This run uses the ASAP7 PDK with modified .lib files. The gates' delay, capacitance and power values were changed, so the results differ from those of the original ASAP7. The other PDK files (.lef, .gds, wire RC) are unchanged.

`config.mk`:
```
export PLATFORM = asap7
export DESIGN_NAME = fp_mul_result_collector
export DESIGN_NICKNAME = d
export VERILOG_FILES = /design/src/rtl/fp_mul_result_collector.sv
export SDC_FILE = /design/constraint.sdc
export NUM_CORES = 1
export LEC_CHECK = 0
export BUFFER_PORTS_ARGS = -buffer_cell BUFx2_ASAP7_75t_R
export CAP_MARGIN = 20
export CORE_ASPECT_RATIO = 1.1
export CORE_MARGIN = 1
export CORE_UTILIZATION = 50
export CORNER = TC
export CTS_CLUSTER_DIAMETER = 8
export DETAILED_ROUTE_END_ITERATION = 12
export PLACE_DENSITY = 0.76
export SLEW_MARGIN = 20
export SYNTH_ARGS = -nofsm -noshare
export SYNTH_HDL_FRONTEND = slang
export SYNTH_SLANG_ARGS = --single-unit
export TC_NLDM_LIB_FILES = /design/modified/asap7sc7p5t_AO_RVT_TT_nldm_211120.lib /design/modified/asap7sc7p5t_INVBUF_RVT_TT_nldm_220122.lib /design/modified/asap7sc7p5t_OA_RVT_TT_nldm_211120.lib /design/modified/asap7sc7p5t_SIMPLE_RVT_TT_nldm_211120.lib /design/modified/asap7sc7p5t_SEQ_RVT_TT_nldm_220123.lib
```
`constraint.sdc`:
```
# times in ps, capacitances in fF
create_clock -name sys_clk -period 2850 [get_ports sys_clk]
set_input_delay 570 -clock sys_clk [delete_from_list [all_inputs] [get_ports sys_clk]]
set_output_delay 570 -clock sys_clk [all_outputs]
set_load 5 [all_outputs]
```
`src/rtl/fp_mul_result_collector.sv`:
```
// fp_mul_result_collector
// -----------------------------------------------------------------------------
// Receiving end of the floating-point multiplier's AXI-Stream result channel.
// This block collects consecutive 32-bit products into a bank of NUM_RESULTS
// slots and then presents the whole bank downstream.
//
// Ports:
//   sys_clk               - system clock, rising edge
//   sys_rst               - asynchronous, active-high reset
//   s_axis_result_tvalid  - product beat valid
//   s_axis_result_tready  - collector can accept a beat (high only in S_FILL)
//   s_axis_result_tdata   - IEEE-754 single-precision product
//   s_axis_result_tuser   - exception flags: [0] underflow, [1] overflow,
//                           [2] invalid operation
//   finish                - one-cycle pulse that flushes a partially filled bank
//   out_valid             - bank presented downstream
//   out_ready             - downstream accepts the bank
//   out_data              - bank; slot k sits at bits [32k+31:32k], and slot 0
//                           holds the first beat
//   out_count             - number of valid slots in the bank (1..NUM_RESULTS)
//   out_flags             - sticky OR of tuser over the bank's beats
//   dbg_state_o           - current FSM state, exposed for debug and checkers
//
// Handshakes (both channels use the same rule): a transfer happens at a rising
// edge where valid and ready are both high. The producer keeps valid and its
// payload stable until that edge. Ready may depend on the receiver's state,
// but it never depends combinationally on valid.
// -----------------------------------------------------------------------------
module fp_mul_result_collector #(
  parameter int NUM_RESULTS = 16,
  parameter int CNT_W       = 5
) (
  input  logic                      sys_clk,
  input  logic                      sys_rst,
  input  logic                      s_axis_result_tvalid,
  output logic                      s_axis_result_tready,
  input  logic [31:0]               s_axis_result_tdata,
  input  logic [2:0]                s_axis_result_tuser,
  input  logic                      finish,
  output logic                      out_valid,
  input  logic                      out_ready,
  output logic [32*NUM_RESULTS-1:0] out_data,
  output logic [CNT_W-1:0]          out_count,
  output logic [2:0]                out_flags,
  output logic [1:0]                dbg_state_o
);

  localparam int IDX_W = $clog2(NUM_RESULTS);
  localparam logic [IDX_W-1:0] LAST_IDX = IDX_W'(NUM_RESULTS - 1);

  typedef enum logic [1:0] {
    S_INIT = 2'd0,
    S_FILL = 2'd1,
    S_HOLD = 2'd2
  } state_t;

  state_t           state_q;
  logic [IDX_W-1:0] idx_q;
  logic [2:0]       flags_q;
  logic [CNT_W-1:0] count_q;
  logic             valid_q;
  logic [31:0]      slot_q [NUM_RESULTS];

  logic beat;

  // Ready is a pure function of the state. A held bank therefore stalls the
  // multiplier, and a slot is never overwritten before the bank is accepted.
  assign s_axis_result_tready = (state_q == S_FILL);
  assign beat                 = s_axis_result_tvalid && s_axis_result_tready;

  always_ff @(posedge sys_clk or posedge sys_rst) begin
    if (sys_rst) begin
      state_q <= S_INIT;
      idx_q   <= '0;
      flags_q <= '0;
      count_q <= '0;
      valid_q <= 1'b0;
      for (int k = 0; k < NUM_RESULTS; k++) slot_q[k] <= '0;
    end else begin
      case (state_q)
        S_INIT: begin
          state_q <= S_FILL;
        end

        S_FILL: begin
          if (beat) begin
            slot_q[idx_q] <= s_axis_result_tdata;
            flags_q       <= flags_q | s_axis_result_tuser;
            if (idx_q == LAST_IDX) begin
              // The bank is full. Leaving S_FILL here means idx never wraps,
              // and it is cleared on release.
              state_q <= S_HOLD;
              count_q <= CNT_W'(NUM_RESULTS);
            end else begin
              idx_q <= idx_q + 1'b1;
              if (finish) begin
                // A flush that coincides with a beat keeps that beat.
                state_q <= S_HOLD;
                count_q <= CNT_W'(idx_q) + 1'b1;
              end
            end
          end else if (finish && (idx_q != '0)) begin
            // A flush with no beats pending is dropped, so no empty bank is
            // ever presented.
            state_q <= S_HOLD;
            count_q <= CNT_W'(idx_q);
          end
        end

        S_HOLD: begin
          if (valid_q && out_ready) begin
            state_q <= S_FILL;
            valid_q <= 1'b0;
            idx_q   <= '0;
            flags_q <= '0;
            count_q <= '0;
            for (int k = 0; k < NUM_RESULTS; k++) slot_q[k] <= '0;
          end else begin
            // valid is registered from the state, so it rises one edge after
            // the bank closes.
            valid_q <= 1'b1;
          end
        end

        default: begin
          state_q <= S_INIT;
        end
      endcase
    end
  end

  for (genvar g = 0; g < NUM_RESULTS; g++) begin : g_pack
    assign out_data[32*g +: 32] = slot_q[g];
  end

  assign out_valid   = valid_q;
  assign out_count   = count_q;
  assign out_flags   = flags_q;
  assign dbg_state_o = state_q;

endmodule

```
`asap7_excerpts/config.mk`:
```
# From asap7/config.mk (excerpt)
# A value set with ?= is a default, which the design's own settings replace.
export DONT_USE_CELLS          = *x1p*_ASAP7* *xp*_ASAP7*
export DONT_USE_CELLS          += SDF* ICG*
export IO_PLACER_H             ?= M4
export IO_PLACER_V             ?= M5
export PLACE_DENSITY ?= 0.60
export MIN_ROUTING_LAYER       ?= M2
export MIN_CLK_ROUTING_LAYER   ?= M4
export MAX_ROUTING_LAYER       ?= M7
```
`asap7_excerpts/tech.lef`:
```
# From asap7/lef/asap7_tech_1x_201209.lef (excerpt)
LAYER M1
  TYPE ROUTING ;
  DIRECTION VERTICAL ;
  PITCH 0.036 ;
  WIDTH 0.018 ;
END M1
LAYER M2
  TYPE ROUTING ;
  DIRECTION HORIZONTAL ;
  WIDTH 0.018 ;
  PITCH 0.045 0.036 ;
END M2
LAYER M3
  TYPE ROUTING ;
  DIRECTION VERTICAL ;
  PITCH 0.036 ;
  WIDTH 0.018 ;
END M3
LAYER M4
  TYPE ROUTING ;
  DIRECTION HORIZONTAL ;
  PITCH 0.048 ;
  WIDTH 0.024 ;
END M4
LAYER M5
  TYPE ROUTING ;
  DIRECTION VERTICAL ;
  PITCH 0.048 ;
  WIDTH 0.024 ;
END M5
LAYER M6
  TYPE ROUTING ;
  DIRECTION HORIZONTAL ;
  PITCH 0.064 ;
  WIDTH 0.032 ;
END M6
LAYER M7
  TYPE ROUTING ;
  DIRECTION VERTICAL ;
  PITCH 0.064 ;
  WIDTH 0.032 ;
  TYPE ROUTING ;
  DIRECTION VERTICAL ;
END M7
# From asap7/lef/asap7sc7p5t_28_R_1x_220121a.lef (excerpt)
SITE asap7sc7p5t
  CLASS CORE ;
  SIZE 0.054 BY 0.270 ;
END asap7sc7p5t
```
`asap7_excerpts/setRC.tcl`:
```
# From asap7/setRC.tcl (excerpt)
# Resistance in kohm and capacitance in fF, per um of wire. Final timing uses extracted values instead.
set_layer_rc -layer M2 -resistance 4.62311E-02 -capacitance 1.84542E-01
set_layer_rc -layer M3 -resistance 3.63251E-02 -capacitance 1.53955E-01
set_layer_rc -layer M4 -resistance 2.03083E-02 -capacitance 1.89434E-01
set_layer_rc -layer M5 -resistance 1.93005E-02 -capacitance 1.71593E-01
set_layer_rc -layer M6 -resistance 1.18619E-02 -capacitance 1.76146E-01
set_layer_rc -layer M7 -resistance 1.25311E-02 -capacitance 1.47030E-01
set_wire_rc -signal -resistance 3.23151E-02 -capacitance 1.73323E-01
set_wire_rc -clock -resistance 5.13971E-02 -capacitance 1.44549E-01
```
`asap7_excerpts/modified/cells.lib`:
```
/* modified .lib (not the original values) */
/* An excerpt, not the whole library; the values are the modified ones that the flow read. Cells:
   for some kinds of gate, the type with the most total area after synthesis of the first run. It
   also covers part of the worst setup path after synthesis of the first run. Some of that path's
   arcs have their delay table, with only the index points near the path's slews and loads. Where
   several tables fit an arc's edges, the slowest sets its delay; tables that set no delay on this
   path are left out. The other tables are samples, cut to their first index points. Units and
   nominal conditions, the same in each file, are given once. Everything else is left out. */
/* /design/modified/asap7sc7p5t_AO_RVT_TT_nldm_211120.lib (modified) */
library (asap7sc7p5t_AO_RVT_TT_nldm_211120) {
  delay_model : table_lookup;
  capacitive_load_unit (1,ff);
  leakage_power_unit : "1pW";
  time_unit : "1ps";
  voltage_unit : "1V";
  input_threshold_pct_fall : 50;
  input_threshold_pct_rise : 50;
  nom_voltage : 0.7;
  output_threshold_pct_fall : 50;
  output_threshold_pct_rise : 50;
  slew_lower_threshold_pct_fall : 10;
  slew_lower_threshold_pct_rise : 10;
  slew_upper_threshold_pct_fall : 90;
  slew_upper_threshold_pct_rise : 90;
  lu_table_template (delay_template_7x7_x1) {
    variable_1 : input_net_transition;
    variable_2 : total_output_net_capacitance;
  }
  power_lut_template (power_template_7x7_x1) {
    variable_1 : input_transition_time;
    variable_2 : total_output_net_capacitance;
  }
  cell (AO21x1_ASAP7_75t_R) {
    area : 0.08748;
    pin (Y) {
      direction : output;
      function : "(A1 * A2) + (B)";
      max_capacitance : 46.08;
      timing () {
        related_pin : "A1";
        timing_sense : positive_unate;
        timing_type : combinational;
        cell_fall (delay_template_7x7_x1) {
          index_1 ("20, 40, 80");
          index_2 ("1.44, 2.88, 5.76");
          values ( \
            "41.4604, 49.4209, 64.0528", \
            "49.9096, 57.9783, 72.6636", \
            "61.4437, 69.6462, 84.5017" \
          );
        }
      }
    }
    pin (A1) {
      direction : input;
      capacitance : 0.528224;
    }
    pin (A2) {
      direction : input;
      capacitance : 0.541519;
    }
    pin (B) {
      direction : input;
      capacitance : 0.5422;
    }
  }
  cell (AO32x1_ASAP7_75t_R) {
    area : 0.11664;
    leakage_power () {
      value : 65.4214;
    }
    pin (Y) {
      direction : output;
      function : "(A1 * A2 * A3) + (B1 * B2)";
      max_capacitance : 46.08;
      internal_power () {
        related_pin : "B2";
        when : "(!A1 * !A2 * !A3 * B1)";
        rise_power (power_template_7x7_x1) {
          index_1 ("5, 10");
          index_2 ("0.72, 1.44, 2.88");
          values ( \
            "0.118143, 0.122428, 0.126843", \
            "0.11524, 0.119476, 0.124002" \
          );
        }
      }
    }
    pin (A1) {
      direction : input;
      capacitance : 0.477279;
    }
    pin (A2) {
      direction : input;
      capacitance : 0.396028;
    }
    pin (A3) {
      direction : input;
      capacitance : 0.442061;
    }
    pin (B1) {
      direction : input;
      capacitance : 0.420898;
    }
    pin (B2) {
      direction : input;
      capacitance : 0.381076;
    }
  }
}
/* /design/modified/asap7sc7p5t_INVBUF_RVT_TT_nldm_220122.lib (modified) */
library (asap7sc7p5t_INVBUF_RVT_TT_nldm_211120) {
  lu_table_template (delay_template_7x7_x1) {
    variable_1 : input_net_transition;
    variable_2 : total_output_net_capacitance;
  }
  power_lut_template (power_template_7x7_x1) {
    variable_1 : input_transition_time;
    variable_2 : total_output_net_capacitance;
  }
  cell (BUFx2_ASAP7_75t_R) {
    area : 0.0729;
    leakage_power () {
      value : 133.697;
    }
    pin (Y) {
      direction : output;
      function : "A";
      max_capacitance : 92.16;
      timing () {
        related_pin : "A";
        timing_sense : positive_unate;
        timing_type : combinational;
        cell_fall (delay_template_7x7_x1) {
          index_1 ("10, 20, 40");
          index_2 ("1.44, 2.88, 5.76");
          values ( \
            "17.7358, 20.4377, 25.0695", \
            "20.9742, 23.6008, 28.1736", \
            "26.6387, 29.411, 34.061" \
          );
        }
      }
      internal_power () {
        related_pin : "A";
        rise_power (power_template_7x7_x1) {
          index_1 ("5, 10");
          index_2 ("1.44, 2.88");
          values ( \
            "0.196386, 0.205778", \
            "0.192267, 0.200879" \
          );
        }
      }
    }
    pin (A) {
      direction : input;
      capacitance : 0.432766;
    }
  }
  cell (INVx1_ASAP7_75t_R) {
    area : 0.04374;
    leakage_power () {
      value : 25.5794;
    }
    pin (Y) {
      direction : output;
      function : "!A";
      max_capacitance : 46.08;
      timing () {
        related_pin : "A";
        timing_sense : negative_unate;
        timing_type : combinational;
        cell_fall (delay_template_7x7_x1) {
          index_1 ("5, 10");
          index_2 ("0.72, 1.44");
          values ( \
            "7.20622, 10.0755", \
            "9.25562, 12.1915" \
          );
        }
      }
    }
    pin (A) {
      direction : input;
      capacitance : 0.706718;
    }
  }
}
/* /design/modified/asap7sc7p5t_OA_RVT_TT_nldm_211120.lib (modified) */
library (asap7sc7p5t_OA_RVT_TT_nldm_211120) {
  lu_table_template (delay_template_7x7_x1) {
    variable_1 : input_net_transition;
    variable_2 : total_output_net_capacitance;
  }
  cell (OAI22x1_ASAP7_75t_R) {
    area : 0.1458;
    leakage_power () {
      value : 140.755;
    }
    pin (Y) {
      direction : output;
      function : "(!A1 * !A2) + (!B1 * !B2)";
      max_capacitance : 46.08;
      timing () {
        related_pin : "B1";
        timing_sense : negative_unate;
        timing_type : combinational;
        when : "(A1 * A2 * !B2)";
        cell_rise (delay_template_7x7_x1) {
          index_1 ("20, 40");
          index_2 ("0.72, 1.44, 2.88");
          values ( \
            "22.3395, 26.3862, 34.29", \
            "27.9006, 32.6871, 41.4538" \
          );
        }
      }
    }
    pin (A1) {
      direction : input;
      capacitance : 1.30573;
    }
    pin (A2) {
      direction : input;
      capacitance : 1.474;
    }
    pin (B1) {
      direction : input;
      capacitance : 1.19407;
    }
    pin (B2) {
      direction : input;
      capacitance : 1.36858;
    }
  }
}
/* /design/modified/asap7sc7p5t_SIMPLE_RVT_TT_nldm_211120.lib (modified) */
library (asap7sc7p5t_SIMPLE_RVT_TT_nldm_211120) {
  lu_table_template (delay_template_7x7_x1) {
    variable_1 : input_net_transition;
    variable_2 : total_output_net_capacitance;
  }
  cell (AND3x1_ASAP7_75t_R) {
    area : 0.08748;
    leakage_power () {
      value : 62.4712;
    }
    pin (Y) {
      direction : output;
      function : "(A * B * C)";
      max_capacitance : 46.08;
      timing () {
        related_pin : "A";
        timing_sense : positive_unate;
        timing_type : combinational;
        cell_rise (delay_template_7x7_x1) {
          index_1 ("5, 10");
          index_2 ("0.72, 1.44, 2.88");
          values ( \
            "23.8745, 27.9973, 35.0481", \
            "25.2869, 29.4613, 36.4311" \
          );
        }
      }
    }
    pin (A) {
      direction : input;
      capacitance : 0.642833;
    }
    pin (B) {
      direction : input;
      capacitance : 0.602786;
    }
    pin (C) {
      direction : input;
      capacitance : 0.601996;
    }
  }
  cell (NAND2x2_ASAP7_75t_R) {
    area : 0.1458;
    leakage_power () {
      value : 129.554;
    }
    pin (Y) {
      direction : output;
      function : "(!A) + (!B)";
      max_capacitance : 92.16;
      timing () {
        related_pin : "A";
        timing_sense : negative_unate;
        timing_type : combinational;
        cell_rise (delay_template_7x7_x1) {
          index_1 ("5, 10");
          index_2 ("1.44, 2.88");
          values ( \
            "14.4312, 18.6817", \
            "16.8021, 20.9947" \
          );
        }
      }
    }
    pin (A) {
      direction : input;
      capacitance : 2.2488;
    }
    pin (B) {
      direction : input;
      capacitance : 2.38624;
    }
  }
  cell (NOR2x1_ASAP7_75t_R) {
    area : 0.08748;
    leakage_power () {
      value : 87.8072;
    }
    pin (Y) {
      direction : output;
      function : "(!A * !B)";
      max_capacitance : 46.08;
      timing () {
        related_pin : "A";
        timing_sense : negative_unate;
        timing_type : combinational;
        cell_rise (delay_template_7x7_x1) {
          index_1 ("5, 10");
          index_2 ("0.72, 1.44");
          values ( \
            "10.8255, 14.098", \
            "12.5793, 15.8777" \
          );
        }
      }
    }
    pin (A) {
      direction : input;
      capacitance : 0.991346;
    }
    pin (B) {
      direction : input;
      capacitance : 1.00701;
    }
  }
  cell (OR4x1_ASAP7_75t_R) {
    area : 0.10206;
    leakage_power () {
      value : 47.9665;
    }
    pin (Y) {
      direction : output;
      function : "(A) + (B) + (C) + (D)";
      max_capacitance : 46.08;
      timing () {
        related_pin : "D";
        timing_sense : positive_unate;
        timing_type : combinational;
        cell_fall (delay_template_7x7_x1) {
          index_1 ("5, 10");
          index_2 ("0.72, 1.44, 2.88");
          values ( \
            "31.9064, 35.448, 41.189", \
            "32.7856, 36.3162, 42.0564" \
          );
        }
      }
    }
    pin (A) {
      direction : input;
      capacitance : 0.51271;
    }
    pin (B) {
      direction : input;
      capacitance : 0.474595;
    }
    pin (C) {
      direction : input;
      capacitance : 0.471088;
    }
    pin (D) {
      direction : input;
      capacitance : 0.48782;
    }
  }
  cell (TIEHIx1_ASAP7_75t_R) {
    area : 0.04374;
    leakage_power () {
      value : 0.885601;
    }
    pin (H) {
      direction : output;
      function : "1";
    }
  }
  cell (XNOR2x2_ASAP7_75t_R) {
    area : 0.16038;
    leakage_power () {
      value : 160.845;
    }
    pin (Y) {
      direction : output;
      function : "(A * B) + (!A * !B)";
      max_capacitance : 92.16;
      timing () {
        related_pin : "A";
        timing_sense : positive_unate;
        timing_type : combinational;
        when : "B";
        cell_rise (delay_template_7x7_x1) {
          index_1 ("5, 10");
          index_2 ("1.44, 2.88, 5.76");
          values ( \
            "28.1536, 32.9049, 41.0644", \
            "29.638, 34.3887, 42.5498" \
          );
        }
      }
    }
    pin (A) {
      direction : input;
      capacitance : 1.00183;
    }
    pin (B) {
      direction : input;
      capacitance : 0.968558;
    }
  }
}
/* /design/modified/asap7sc7p5t_SEQ_RVT_TT_nldm_220123.lib (modified) */
library (asap7sc7p5t_SEQ_RVT_TT_nldm_220123) {
  lu_table_template (delay_template_7x7) {
    variable_1 : input_net_transition;
    variable_2 : total_output_net_capacitance;
  }
  power_lut_template (passive_power_template_7x1) {
    variable_1 : input_transition_time;
  }
  cell (DFFASRHQNx1_ASAP7_75t_R) {
    area : 0.37908;
    leakage_power () {
      value : 196.217;
    }
    pin (QN) {
      direction : output;
      function : "IQN";
      max_capacitance : 46.08;
      timing () {
        related_pin : "CLK";
        timing_sense : non_unate;
        timing_type : rising_edge;
        cell_rise (delay_template_7x7) {
          index_1 ("5, 10, 20");
          index_2 ("0.72, 1.44");
          values ( \
            "51.7989, 57.0373", \
            "53.5408, 58.7776", \
            "56.9298, 62.184" \
          );
        }
      }
    }
    pin (CLK) {
      direction : input;
      capacitance : 0.472157;
      internal_power () {
        when : "(!D * !RESETN * !SETN * !QN)";
        rise_power (passive_power_template_7x1) {
          index_1 ("5, 10");
          values ( \
            "0.328427, 0.324853" \
          );
        }
      }
    }
    pin (D) {
      direction : input;
      capacitance : 0.572913;
    }
    pin (RESETN) {
      direction : input;
      capacitance : 0.754586;
    }
    pin (SETN) {
      direction : input;
      capacitance : 1.10104;
    }
    ff (IQN,IQNN) {
      clear : "!SETN";
      clocked_on : "CLK";
      next_state : "!D";
      preset : "!RESETN";
    }
  }
}
```
The following results are with the modified .lib, not the original.
; ---- Word-level counts from Yosys, hierarchy flattened
; Index checks and enable logic that the tools add are counted.
[word_totals]
output_inout_bits = 524
regBits = 527
input_bits = 40
[classes]
add_sub_neg = 2
reduce_logical = 11
n_mux = 26
eq_ne = 8
order_cmp = 2
n_bitwise = 2
[ops]
columns = operator, n
row1 = 512-bit 2-to-1 mux, 2
row2 = 512-bit one-hot mux with 2 select lines, 1
row3 = 512-bit bitwise mux, 1
row4 = 32-bit demux with 4-bit select, 1
row5 = 32-bit 2-to-1 mux, 1
row6 = 5-bit 2-to-1 mux, 5
row7 = 4-bit 2-to-1 mux, 3
row8 = 2-bit 2-to-1 mux, 5
row9 = 5-bit one-hot mux with 2 select lines, 1
row10 = 4-bit one-hot mux with 2 select lines, 1
row11 = 4-bit AND reduction, 2
row12 = 3-bit 2-to-1 mux, 2
row13 = 2-bit one-hot mux with 3 select lines, 1
row14 = 3-bit one-hot mux with 2 select lines, 1
row15 = 3-bit AND reduction, 2
row16 = 4-bit by 1-bit adder with 5-bit output (second input constant), 1
row17 = 5-bit greater-or-equal comparator (second input constant), 1
row18 = 5-bit by 1-bit less-than comparator with 1-bit output (second input constant), 1
row19 = 4-bit NOT with 5-bit output, 1
row20 = 4-bit by 1-bit adder with 4-bit output (second input constant), 1
row21 = 4-bit == test (second input constant), 1
row22 = 1-bit logical AND, 4
row23 = 2-bit != test (second input constant), 2
row24 = 4-bit by 3-bit != test with 1-bit output (second input constant), 1
row25 = other kinds (9), 9

; ---- Longest topological paths before layout
; Gate-level depths: netlist of the first run.
[logic_depth]
ltp_word = 8
mapped_depth = 9
ltp_nobuf = 4

; ---- Worst setup path before layout of the first run
; No wires, ideal clock.
[synth_timing]
path_kind = input -> register
start = input out_ready
end = register slot_q (netlist bit out_data[499])
cell_stages = 6
setup_ps = 26.1
arrival_ps = 738.8
t_required_ps = 2823.9
slack_ps = 2085.1
path_cell_list = INVx1 > OR4x1 > BUFx2 > AO21x1 > BUFx3 > OAI22x1
[synth_via]
elab_chain_len = 3
[synth_lines]
columns = item, line
row1 = start: declaration, 41  ; input logic out_ready,
row2 = 1-bit logical AND, 111  ; if (valid_q && out_ready) begin
row3 = 2-bit != test (no source line), -
row4 = 3-bit AND reduction (no source line), -
row5 = end signal: indexed assignment, 87  ; slot_q[idx_q] <= s_axis_result_tdata;
row6 = end: declaration, 62  ; logic [31:0] slot_q [NUM_RESULTS];
; Every way passes these cells.
; A chain may end at the register's enable or synchronous reset.

; ---- Worst setup path in the final report of the first run
[layout_timing]
start = input out_ready
end = register slot_q (netlist bit out_data[327])
; The elaborated chain is that of the path after synthesis.

; ---- The excerpt's cells in the synthesized netlist of the first run
[synth_cell_usage]
columns = cell_type, n, total_area_um2
row1 = DFFASRHQNx1, 527, 199.775
row2 = AO32x1, 325, 37.908
row3 = BUFx2, 417, 30.399
row4 = OAI22x1, 193, 28.139
row5 = INVx1, 527, 23.051
row6 = AO21x1, 26, 2.274
row7 = NAND2x2, 13, 1.895
row8 = AND3x1, 9, 0.787
row9 = OR4x1, 4, 0.408
row10 = NOR2x1, 2, 0.175
row11 = XNOR2x2, 1, 0.160
row12 = TIEHIx1, 1, 0.044
row13 = other types (22), 178, 20.791
row14 = total, 2223, 345.808

; ---- Cell delays on the worst setup path before layout of the first run
; No wires, ideal clock.
[synth_launch]
path_kind = input -> register
port_arrival_ps = 570.0
[synth_path_arcs]
columns = cell_type, pins, edge_in_out, input_transition_ps, load_cap_fF, cell_delay_ps
row1 = INVx1, A->Y, rise->fall, 0.0, 0.49, 4.3
row2 = OR4x1, D->Y, fall->fall, 5.1, 0.43, 30.5
row3 = BUFx2, A->Y, fall->fall, 10.6, 5.72, 25.2
row4 = AO21x1, A1->Y, fall->fall, 20.7, 2.90, 49.8
row5 = BUFx3, A->Y, fall->fall, 36.3, 11.94, 35.5
row6 = OAI22x1, B1->Y, fall->rise, 27.5, 0.57, 23.5
[synth_path_end]
arrival_ps = 738.8
t_required_ps = 2823.9
slack_ps = 2085.1

The following results are with the modified .lib, not the original.
==> reports/qor.csv, run 1 <==
metric;value;unit
I/O pin total;564;
max-slew violation count;0;
Die Y;29.6;um
Tcrit/Tclk final;32.0;%
PD cells;2650;nW/um^2
Overflow after GRT;0;
Die Area;801;sq um
DP Wirelength;6.43;mm
synthesis warning total;1;
Worst Path Max Fanout;27;
area delta synth->final;14.4;%
CTS tree;built;
Worst-path clk slew;13;ps
sequential share of the synthesized area;57.8;%
Die X-Extent;27.1;um
Crit path required time;2915;ps
row count;101;
Initial DRC Count;858;
DRC violations left;0;
leakage power;0.199;uW
Max-cap violations;0;
I/O Buffers;563;
cell area after synthesis;346;sq um
CTS Hold Bufs;0;
endpoints failing setup;0;
RSZ-0062 raised after global routing;false;
Starting Density;50.7;%
CP arrival;979;ps
Area contributors post-synth;DFFASRHQNx1 58%, AO32x1 11%, BUFx2 8.8%;
Worst Max-Slew Pin Slew;253;ps
FF+latch count, synth;527;
Final ANT Viol Nets;0;
DRT Pass-1 Iters;6;
first-pass GRT wire length;13.0;mm
Final Skew;7.22;ps
GPL Wtd Cong;0.592;
Fill cells;3206;
post-synthesis cell type count;34;
worst hold path class;reg2reg;
area of the core;682;sq um
vias in the first global route;21200;
Wirelength per Cell;2.92;um
Total GRT Usage;13.1;%
ys flop type;DFFASRHQNx1;
CTS sink count;527;
Post-CTS Setup Inserts;0;
pin count of the biggest net entering global routing;195;
later-pin clock latency in the skew report;75;ps
TritonCTS Buffers;35;
DR vias;24600;
r2r endpoint;out_data[419];
Crit Path Category;in2reg;
Hold Path Stages;1;
Clock Path Buffers;3;
WHS Endpoint;out_data[212];
number of antenna diodes;0;
Max-slew headroom;21.1;%
hold wc startpoint;out_data[212];
Worst VDD drop;0.00140;V
CP startpoint kind;input pin;
worst r2r src;idx_q[0];
r2r setup slk;2304;ps
clock root cell;BUFx8;
Core Util, Final;58.0;%
PostCTS Resize Cnt;0;
Routed WL;9.08;mm
minimum clock period;913;ps
Yosys top cell by area;DFFASRHQNx1;
H-tree levels;2;
fraction of layout cells with a size suffix above 1;24.9;%
Mean Syn Cell Area;0.156;sq um
Hold Fails Final Rpt;0;
Post-Synthesis Cells;2223;
Fin Setup TNS;0;ps
Commonest cells post-synth;527 x DFFASRHQNx1, 527 x INVx1, 417 x BUFx2, 325 x AO32x1, 193 x OAI22x1;
vias per cell;7.90;
Post-synth ARST share;100;%
Max Freq;1.09;GHz
worst r2r path cells;4;
NumNets Final;2923;
share of the synthesized area in the top cell type;57.8;%
CP Capture Type;register;
status;completed;
-- logic make-up (layout without fill, tap and decap cells) --
family | after synthesis | after routing | synth area share (%)
other | 1 | 527 | 0.0126
XOR/XNOR | 1 | 1 | 0.0464
flip-flops | 527 | 527 | 57.8
AND/OR/NAND/NOR | 55 | 55 | 1.72
AO/OA/AOI/OAI | 585 | 585 | 21.2
buffers and inverters | 1054 | 1213 | 19.3
-- worst max-delay path, cell delays in order --
cell and delay [ps]:
BUFx2 18, AND4x2 104, BUFx3 69, AOI21x1 102, AO32x1 99
-- flip-flops by register name (all words and copies together) (netlist names) --
| name | count |
|---|---|
| out_data | 512 |
| out_count | 5 |
| idx_q | 4 |
| out_flags | 3 |
| dbg_state_o | 2 |
| out_valid | 1 |
-- worst max path at each step --
| stage | startpoint | to | slack (ps) | cells past startpoint |
|---|---|---|---|---|
| 5_1_grt | out_ready | out_data[293] | 1938 | 5 |
| 3_5_place_dp | out_ready | out_data[320] | 1869 | 5 |
| 4_1_cts | out_ready | out_data[320] | 1949 | 5 |
| 3_3_place_gp | out_ready | out_data[467] | 1865 | 5 |
| 2_1_floorplan | sys_rst | dbg_state_o[0] | 474 | 1 |
| 6_report | out_ready | out_data[327] | 1937 | 5 |
-- layer usage --
metal	GRT usage, %	share of wire [%]	wire length, um
M3	27.2	50	4520
M7	0	0	0
M5	3.54	4.6	422
M6	0	0.011	1
M2	28.0	28	2520
M4	5.77	18	1620
-- placed cells by master, fill, tap and decap left out, types with 3 or more instances in the layout --
cell           n
AO21x1        26
AND4x1         6
BUFx8          5
OR3x1          3
OAI22x1      193
BUFx6f        32
AND3x1         9
BUFx4          6
INVx4          6
NAND2x2       13
OR4x1          4
AND4x2         6
BUFx16f       39
AND2x2         6
AOI21x1       14
OA21x2         7
DFFASRHQNx1  527
INVx2          5
NAND2x1        4
OAI21x1       16
TIEHIx1      527
BUFx12f        3
AO32x1       325
BUFx2        563
BUFx3         18
INVx1        526
-- report_power, final --
part | internal [uW] | leakage (uW) | switching (uW)
sequential | 358 | 0.0551 | 52.5
clock | 110 | 0.0204 | 79.1
combinational | 151 | 0.123 | 298
-- metrics by stage --
stage          hold slack, ps  cell area, sq um  power [uW]  std cells  worst slack [ps]
6_report                 64.4               395        1050       3110              1937
5_1_grt                  65.7               395        1070       3110              1938
4_1_cts                  64.6               391        1040       3089              1949
3_5_place_dp             64.8               377         857       3027              1869
3_3_place_gp             65.1               375         848       3014              1865
2_1_floorplan            62.5               369         785       2749               474
-- cell type report --
| type | count | area (sq um) | share of cell area (%) |
|---|---|---|---|
| Clock inverter | 13 | 1.34 | 0.339 |
| Clock buffer | 49 | 13.0 | 3.28 |
| Timing Repair Buffer | 619 | 49.6 | 12.5 |
| Sequential cell | 527 | 200 | 50.5 |
| Multi-Input combinational cell | 641 | 79.3 | 20.1 |
| Inverter | 532 | 23.6 | 5.96 |
| Tie cell | 527 | 23.1 | 5.83 |
| Tap cell | 202 | 5.89 | 1.49 |
(Power assumes the default switching activity.)
==> run 2, diff against run 1 <==
==> constraint.sdc (replaced) <==
# times in ps, capacitances in fF
create_clock -name sys_clk -period 950 [get_ports sys_clk]
set_input_delay 190 -clock sys_clk [delete_from_list [all_inputs] [get_ports sys_clk]]
set_output_delay 190 -clock sys_clk [all_outputs]
set_load 5 [all_outputs]
The following results are with the modified .lib, not the original.
==> run 2 against run 1 <==
Sequential cell count unchanged. Cell area fell by 0.27%. Sequential power rose to 3.0 times the previous value. Clock-buffer cell count unchanged. Sequential share of layout area rose by 0.13 points. Clock skew up 1.2 ps. Register-to-register slack got worse by 2000 ps. Critical path depth unchanged. Non-clock buffer count decreased by 10. Via count decreased by 0.41%. Die area is the same. Hold slack better by 0.20 ps. Largest power group unchanged.
==> reports/qor.csv, run 2 (synthesis results as in run 1) <==
metric;value;unit;change
status;completed;;unchanged
Die X-Extent;27.1;um;unchanged
vias in the first global route;21400;;was 21,200
worst r2r path cells;5;;was 4
Max-cap violations;0;;unchanged
Post-CTS Setup Inserts;0;;unchanged
I/O Buffers;563;;unchanged
PostCTS Resize Cnt;0;;unchanged
Initial DRC Count;1012;;was 858
row count;101;;unchanged
Max-slew headroom;20.4;%;was 21.1%
Crit Path Category;reg2reg;;was in2reg
r2r endpoint;out_data[451];;was out_data[419]
max reg flops;512;;unchanged
M2 GRT Util;28.3;%;was 28.0%
Hold Path Stages;1;;unchanged
later-pin clock latency in the skew report;79;ps;was 75 ps
Routed WL;9.08;mm;about the same
CP Capture Type;register;;unchanged
number of antenna diodes;0;;unchanged
Worst Setup Slack, final;320;ps;was 1937 ps
CP arrival;696;ps;was 979 ps
Final Skew;8.43;ps;was 7.22 ps
clock root cell;BUFx8;;unchanged
grt M3 use;26.6;%;was 27.2%
Wirelength per Cell;2.93;um;was 2.92 um
PD cells;7970;nW/um^2;was 2650 nW/um^2
Die Area;801;sq um;unchanged
pre-CTS setup slack;329;ps;was 1869 ps
GRT M4 Usage;5.60;%;was 5.77%
CTS Hold Bufs;0;;unchanged
hold wc startpoint;out_data[375];;was out_data[212]
crit path launch;dbg_state_o[0];;was out_ready
Overflow after GRT;0;;unchanged
Final ANT Viol Nets;0;;unchanged
GPL Wtd Cong;0.584;;was 0.592
Max Freq;1.59;GHz;
Worst Max-Slew Pin Slew;255;ps;was 253 ps
H-tree levels;2;;unchanged
vias per cell;7.89;;was 7.90
Crit path required time;1016;ps;was 2915 ps
DP Wirelength;6.42;mm;was 6.43 mm
first-pass GRT wire length;13.0;mm;about the same
area delta synth->final;14.1;%;was 14.4%
DR vias;24500;;was 24,600
Clock Path Buffers;3;;unchanged
Hold Fails Final Rpt;0;;unchanged
WHS Endpoint;out_data[375];;was out_data[212]
CTS sink count;527;;unchanged
r2r setup slk;320;ps;was 2304 ps
worst r2r src;dbg_state_o[0];;was idx_q[0]
area of the core;682;sq um;unchanged
fraction of layout cells with a size suffix above 1;24.8;%;was 24.9%
NumNets Final;2914;;was 2,923
Starting Density;50.7;%;unchanged
Total GRT Usage;13.0;%;was 13.1%
commonest non-fill, non-tap cell in the layout;BUFx2;;unchanged
CP startpoint kind;register;;was input pin
pin count of the biggest net entering global routing;137;;was 195
worst hold path class;reg2reg;;unchanged
max-slew violation count;0;;unchanged
GR peak layer;M2;;unchanged
commonest non-fill, non-tap cells in the layout;563 x BUFx2, 527 x DFFASRHQNx1, 527 x TIEHIx1;;unchanged
minimum clock period;630;ps;
DRT Pass-1 Iters;4;;was 6
TritonCTS Buffers;36;;was 35
leakage power;0.195;uW;was 0.199 uW
RSZ-0062 raised after global routing;false;;unchanged
Fin Setup TNS;0;ps;unchanged
endpoints failing setup;0;;unchanged
Tcrit/Tclk final;66.3;%;
Worst Path Max Fanout;126;;was 27
DRC violations left;0;;unchanged
CTS tree;built;;unchanged
Worst VDD drop;0.00386;V;was 0.00140 V
I/O pin total;564;;unchanged
Worst-path clk slew;15;ps;was 13 ps
Die Y;29.6;um;unchanged
==> run 2: cell types whose count changed in the layout (fill, tap and decap cells not counted), moves of 2 or more <==
cell,change
BUFx16f,-6
BUFx4,-4
BUFx12f,+2
CKINVDCx10,+2
CKINVDCx6p67,+2
==> run 2: cell type report <==
type | instances | area (sq um)
fillers | 3162 | 287
flip-flops and latches | 527 | 200
multi-input cells | 641 | 79.3
repair buffers | 609 | 47.4
inverters | 532 | 23.7
tie cells | 527 | 23.1
clock buffers | 49 | 13.0
well taps | 202 | 5.89
clock inverters | 16 | 2.38
==> run 2: per-layer routing <==
metal,wire [um],up-vias
M1,-,7890
M2,2610,13500
M3,4480,2623
M4,1550,430
M5,442,4
M6,1,0
M7,0,-
==> run 2: per-stage QoR <==
step | std cells | cell area [sq um] | hold slack, ps | total power [uW] | util (%)
3_3_place_gp | 3015 | 375 | 65.0 | 2540 | 55.0
3_5_place_dp | 3021 | 376 | 64.7 | 2570 | 55.1
2_1_floorplan | 2749 | 369 | 62.5 | 2340 | -
4_1_cts | 3086 | 391 | 64.3 | 3140 | 57.4
5_1_grt | 3103 | 394 | 66.0 | 3220 | 57.9
6_report | 3103 | 394 | 64.6 | 3140 | 57.9
==> run 2: report_power, final <==
group          internal [uW]  total (uW)  switching (uW)  leakage (uW)
combinational            443        1330             891         0.119
sequential              1080        1230             157        0.0551
clock                    331         578             246        0.0207
==> run 2: how the worst max path moves through the flow <==
stage                           endpoint  slack (ps)  depth (start not counted)
after detailed placement   out_data[291]         329                          5
after floorplan           dbg_state_o[0]         166                          1
after CTS                  out_data[293]         386                          5
after global routing       out_data[198]         339                          5
after global placement     out_data[390]         336                          5
final                      out_data[451]         320                          5
==> run 2: critical path, cell delays in order, from the launching register on <==
cell	delay [ps]
DFFASRHQNx1	108
INVx4	32
AND3x1	113
BUFx6f	50
AOI21x1	144
AO32x1	100
==> run 3, diff against run 2 <==
--- a/config.mk
+++ b/config.mk
@@ -13,7 +13,7 @@
 export CORNER = TC
 export CTS_CLUSTER_DIAMETER = 8
 export DETAILED_ROUTE_END_ITERATION = 12
-export PLACE_DENSITY = 0.76
+export PLACE_DENSITY = 0.79
 export SLEW_MARGIN = 20
 export SYNTH_ARGS = -nofsm -noshare
 export SYNTH_HDL_FRONTEND = slang
==> constraint.sdc (replaced) <==
# times in ps, capacitances in fF
create_clock -name sys_clk -period 520 [get_ports sys_clk]
set_input_delay 104 -clock sys_clk [delete_from_list [all_inputs] [get_ports sys_clk]]
set_output_delay 104 -clock sys_clk [all_outputs]
set_load 5 [all_outputs]
The following results are with the modified .lib, not the original.
==> run 3 against run 2 <==
Combinational power up 81%. Register-to-register slack worse by 270 ps. Fmax up 35%. Power up 81%. Critical path type unchanged. Largest cell class unchanged.
==> reports/qor.csv, run 3 (synthesis results as in run 1) <==
metric;value;unit;change
minimum clock period;466;ps;was 630 ps
Die Area;801;sq um;unchanged
RSZ-0062 raised after global routing;false;;unchanged
endpoints failing setup;0;;unchanged
CP startpoint kind;register;;unchanged
first-pass GRT wire length;13.2;mm;was 13.0 mm
worst r2r src;idx_q[0];;was dbg_state_o[0]
row count;101;;unchanged
worst hold path class;in2async;;was reg2reg
Inst Count DP;3048;;was 3,021
I/O Buffers;563;;unchanged
Starting Density;50.7;%;unchanged
CP Capture Type;register;;unchanged
crit path launch;idx_q[0];;was dbg_state_o[0]
Worst-path clk slew;14;ps;was 15 ps
CP Depth;4;;was 5
Max-slew headroom;25.7;%;was 20.4%
slowest stage cell on the critical path;AOI21x1;;unchanged
Die X-Extent;27.1;um;unchanged
Total GRT Usage;13.2;%;was 13.0%
H-tree levels;2;;unchanged
cell-by-cell trace of the critical path;INVx1, AND4x2, AOI21x1, AO32x1;;was INVx4, AND3x1, BUFx6f, AOI21x1, AO32x1
area delta synth->final;14.0;%;was 14.1%
pin count of the biggest net entering global routing;196;;was 137
GPL Wtd Cong;0.597;;was 0.584
vias per cell;7.90;;was 7.89
number of antenna diodes;0;;unchanged
CP delay by family, top;compound AO/OA/AOI/OAI gates;;unchanged
Die Y;29.6;um;unchanged
Layout Cells excl Fill;3112;;was 3,103
commonest non-fill, non-tap cell in the layout;BUFx2;;unchanged
Worst VDD drop;0.00709;V;was 0.00386 V
CP arrival;534;ps;was 696 ps
Overflow after GRT;0;;unchanged
CTS tree;built;;unchanged
Storage cell area;200;sq um;unchanged
DP Wirelength;6.52;mm;was 6.42 mm
DR vias;24600;;was 24,500
leakage power;0.192;uW;was 0.195 uW
DRT Pass-1 Iters;4;;unchanged
NumNets Final;2925;;was 2,914
Crit Path Category;reg2reg;;unchanged
fraction of layout cells with a size suffix above 1;25.0;%;was 24.8%
Fin Setup TNS;0;ps;unchanged
max reg flops;512;;unchanged
Crit path required time;589;ps;was 1016 ps
Fill cells;3113;;was 3,162
PostCTS Resize Cnt;0;;unchanged
Final Skew;6.20;ps;was 8.43 ps
r2r endpoint;out_data[37];;was out_data[451]
Hold Fails Final Rpt;0;;unchanged
later-pin clock latency in the skew report;76;ps;was 79 ps
CTS sink count;527;;unchanged
commonest non-fill, non-tap cells in the layout;563 x BUFx2, 527 x DFFASRHQNx1, 527 x TIEHIx1;;unchanged
Routed WL;9.08;mm;about the same
CP bufs+invs;1;;was 2
I/O pin total;564;;unchanged
slowest stage delay, CP;105;ps;was 144 ps
Max-cap violations;0;;unchanged
status;completed;;unchanged
Worst Max-Slew Pin Slew;238;ps;was 255 ps
area of the core;682;sq um;unchanged
CTS Hold Bufs;0;;unchanged
Final ANT Viol Nets;0;;unchanged
Worst Path Max Fanout;23;;was 126
clock root cell;BUFx8;;unchanged
Clock Path Buffers;3;;unchanged
r2r setup slk;54;ps;was 320 ps
Post-CTS Setup Inserts;0;;unchanged
Max Freq;2.15;GHz;was 1.59 GHz
area of the multi-input gates;79.3;sq um;unchanged
Critical Path End;out_data[37];;was out_data[451]
TritonCTS Buffers;36;;unchanged
vias in the first global route;21400;;about the same
max-slew violation count;0;;unchanged
PD cells;14400;nW/um^2;was 7970 nW/um^2
worst r2r path cells;4;;was 5
Wirelength per Cell;2.92;um;was 2.93 um
Tcrit/Tclk final;89.5;%;was 66.3%
Initial DRC Count;1052;;was 1,012
DRC violations left;0;;unchanged
==> run 3: cell types whose count changed in the layout (fill, tap and decap cells not counted), sizes merged <==
cell / previous run / this run
BUF: 658 / 665
CKINVDC: 4 / 6
==> run 3: how the worst min path moves through the flow <==
| stage | cells past startpoint | slack (ps) | to | startpoint |
|---|---|---|---|---|
| 6_report | 2 | 47 | out_data[330] | sys_rst |
| 3_3_place_gp | 1 | 65 | out_data[410] | out_data[410] |
| 2_1_floorplan | 1 | 62 | out_data[157] | out_data[157] |
| 5_1_grt | 2 | 43 | out_data[330] | sys_rst |
| 3_5_place_dp | 1 | 65 | out_data[243] | out_data[243] |
| 4_1_cts | 2 | 50 | out_data[396] | sys_rst |
==> run 3: where the power goes <==
group          switching, uW  internal, uW  total [uW]
registers                283          1950        2230
clock network            456           600        1060
logic                   1610           800        2410
==> run 3: worst register-to-register path: cells and delay by family, from the launching register on <==
family / cells / stage delay [ps]
compound gates: 2 / 204
simple gates: 1 / 89
buf+inv: 1 / 65
flops: 1 / 100
==> run 3: per-stage QoR <==
stage          cell area (sq um)  worst slack [ps]  hold slack, ps  total power (uW)  util, %
2_1_floorplan                369              64.4            62.5              4280        -
3_3_place_gp                 378              84.8            65.1              4610     55.5
3_5_place_dp                 378              71.5            65.2              4650     55.5
4_1_cts                      394              68.0            50.3              5690     57.8
5_1_grt                      394              40.7            42.9              5830     57.8
6_report                     394              54.4            46.8              5700     57.8
==> run 3: routing by layer <==
layer	wire, um	vias to the layer above	GRT usage (%)
M1	-	7910	-
M2	2600	13500	28.6
M3	4490	2759	27.3
M4	1550	439	5.48
M5	427	4	3.34
M6	4	0	0
M7	0	-	0
==> run 3: area by class of cell <==
cell class,instances,area share [%]
Timing Repair Buffer,620,11.9
Sequential cell,527,50.7
Tie cell,527,5.85
Tap cell,202,1.49
Multi-Input combinational cell,641,20.1
Inverter,532,6.06
Clock inverter,18,0.728
Clock buffer,45,3.21
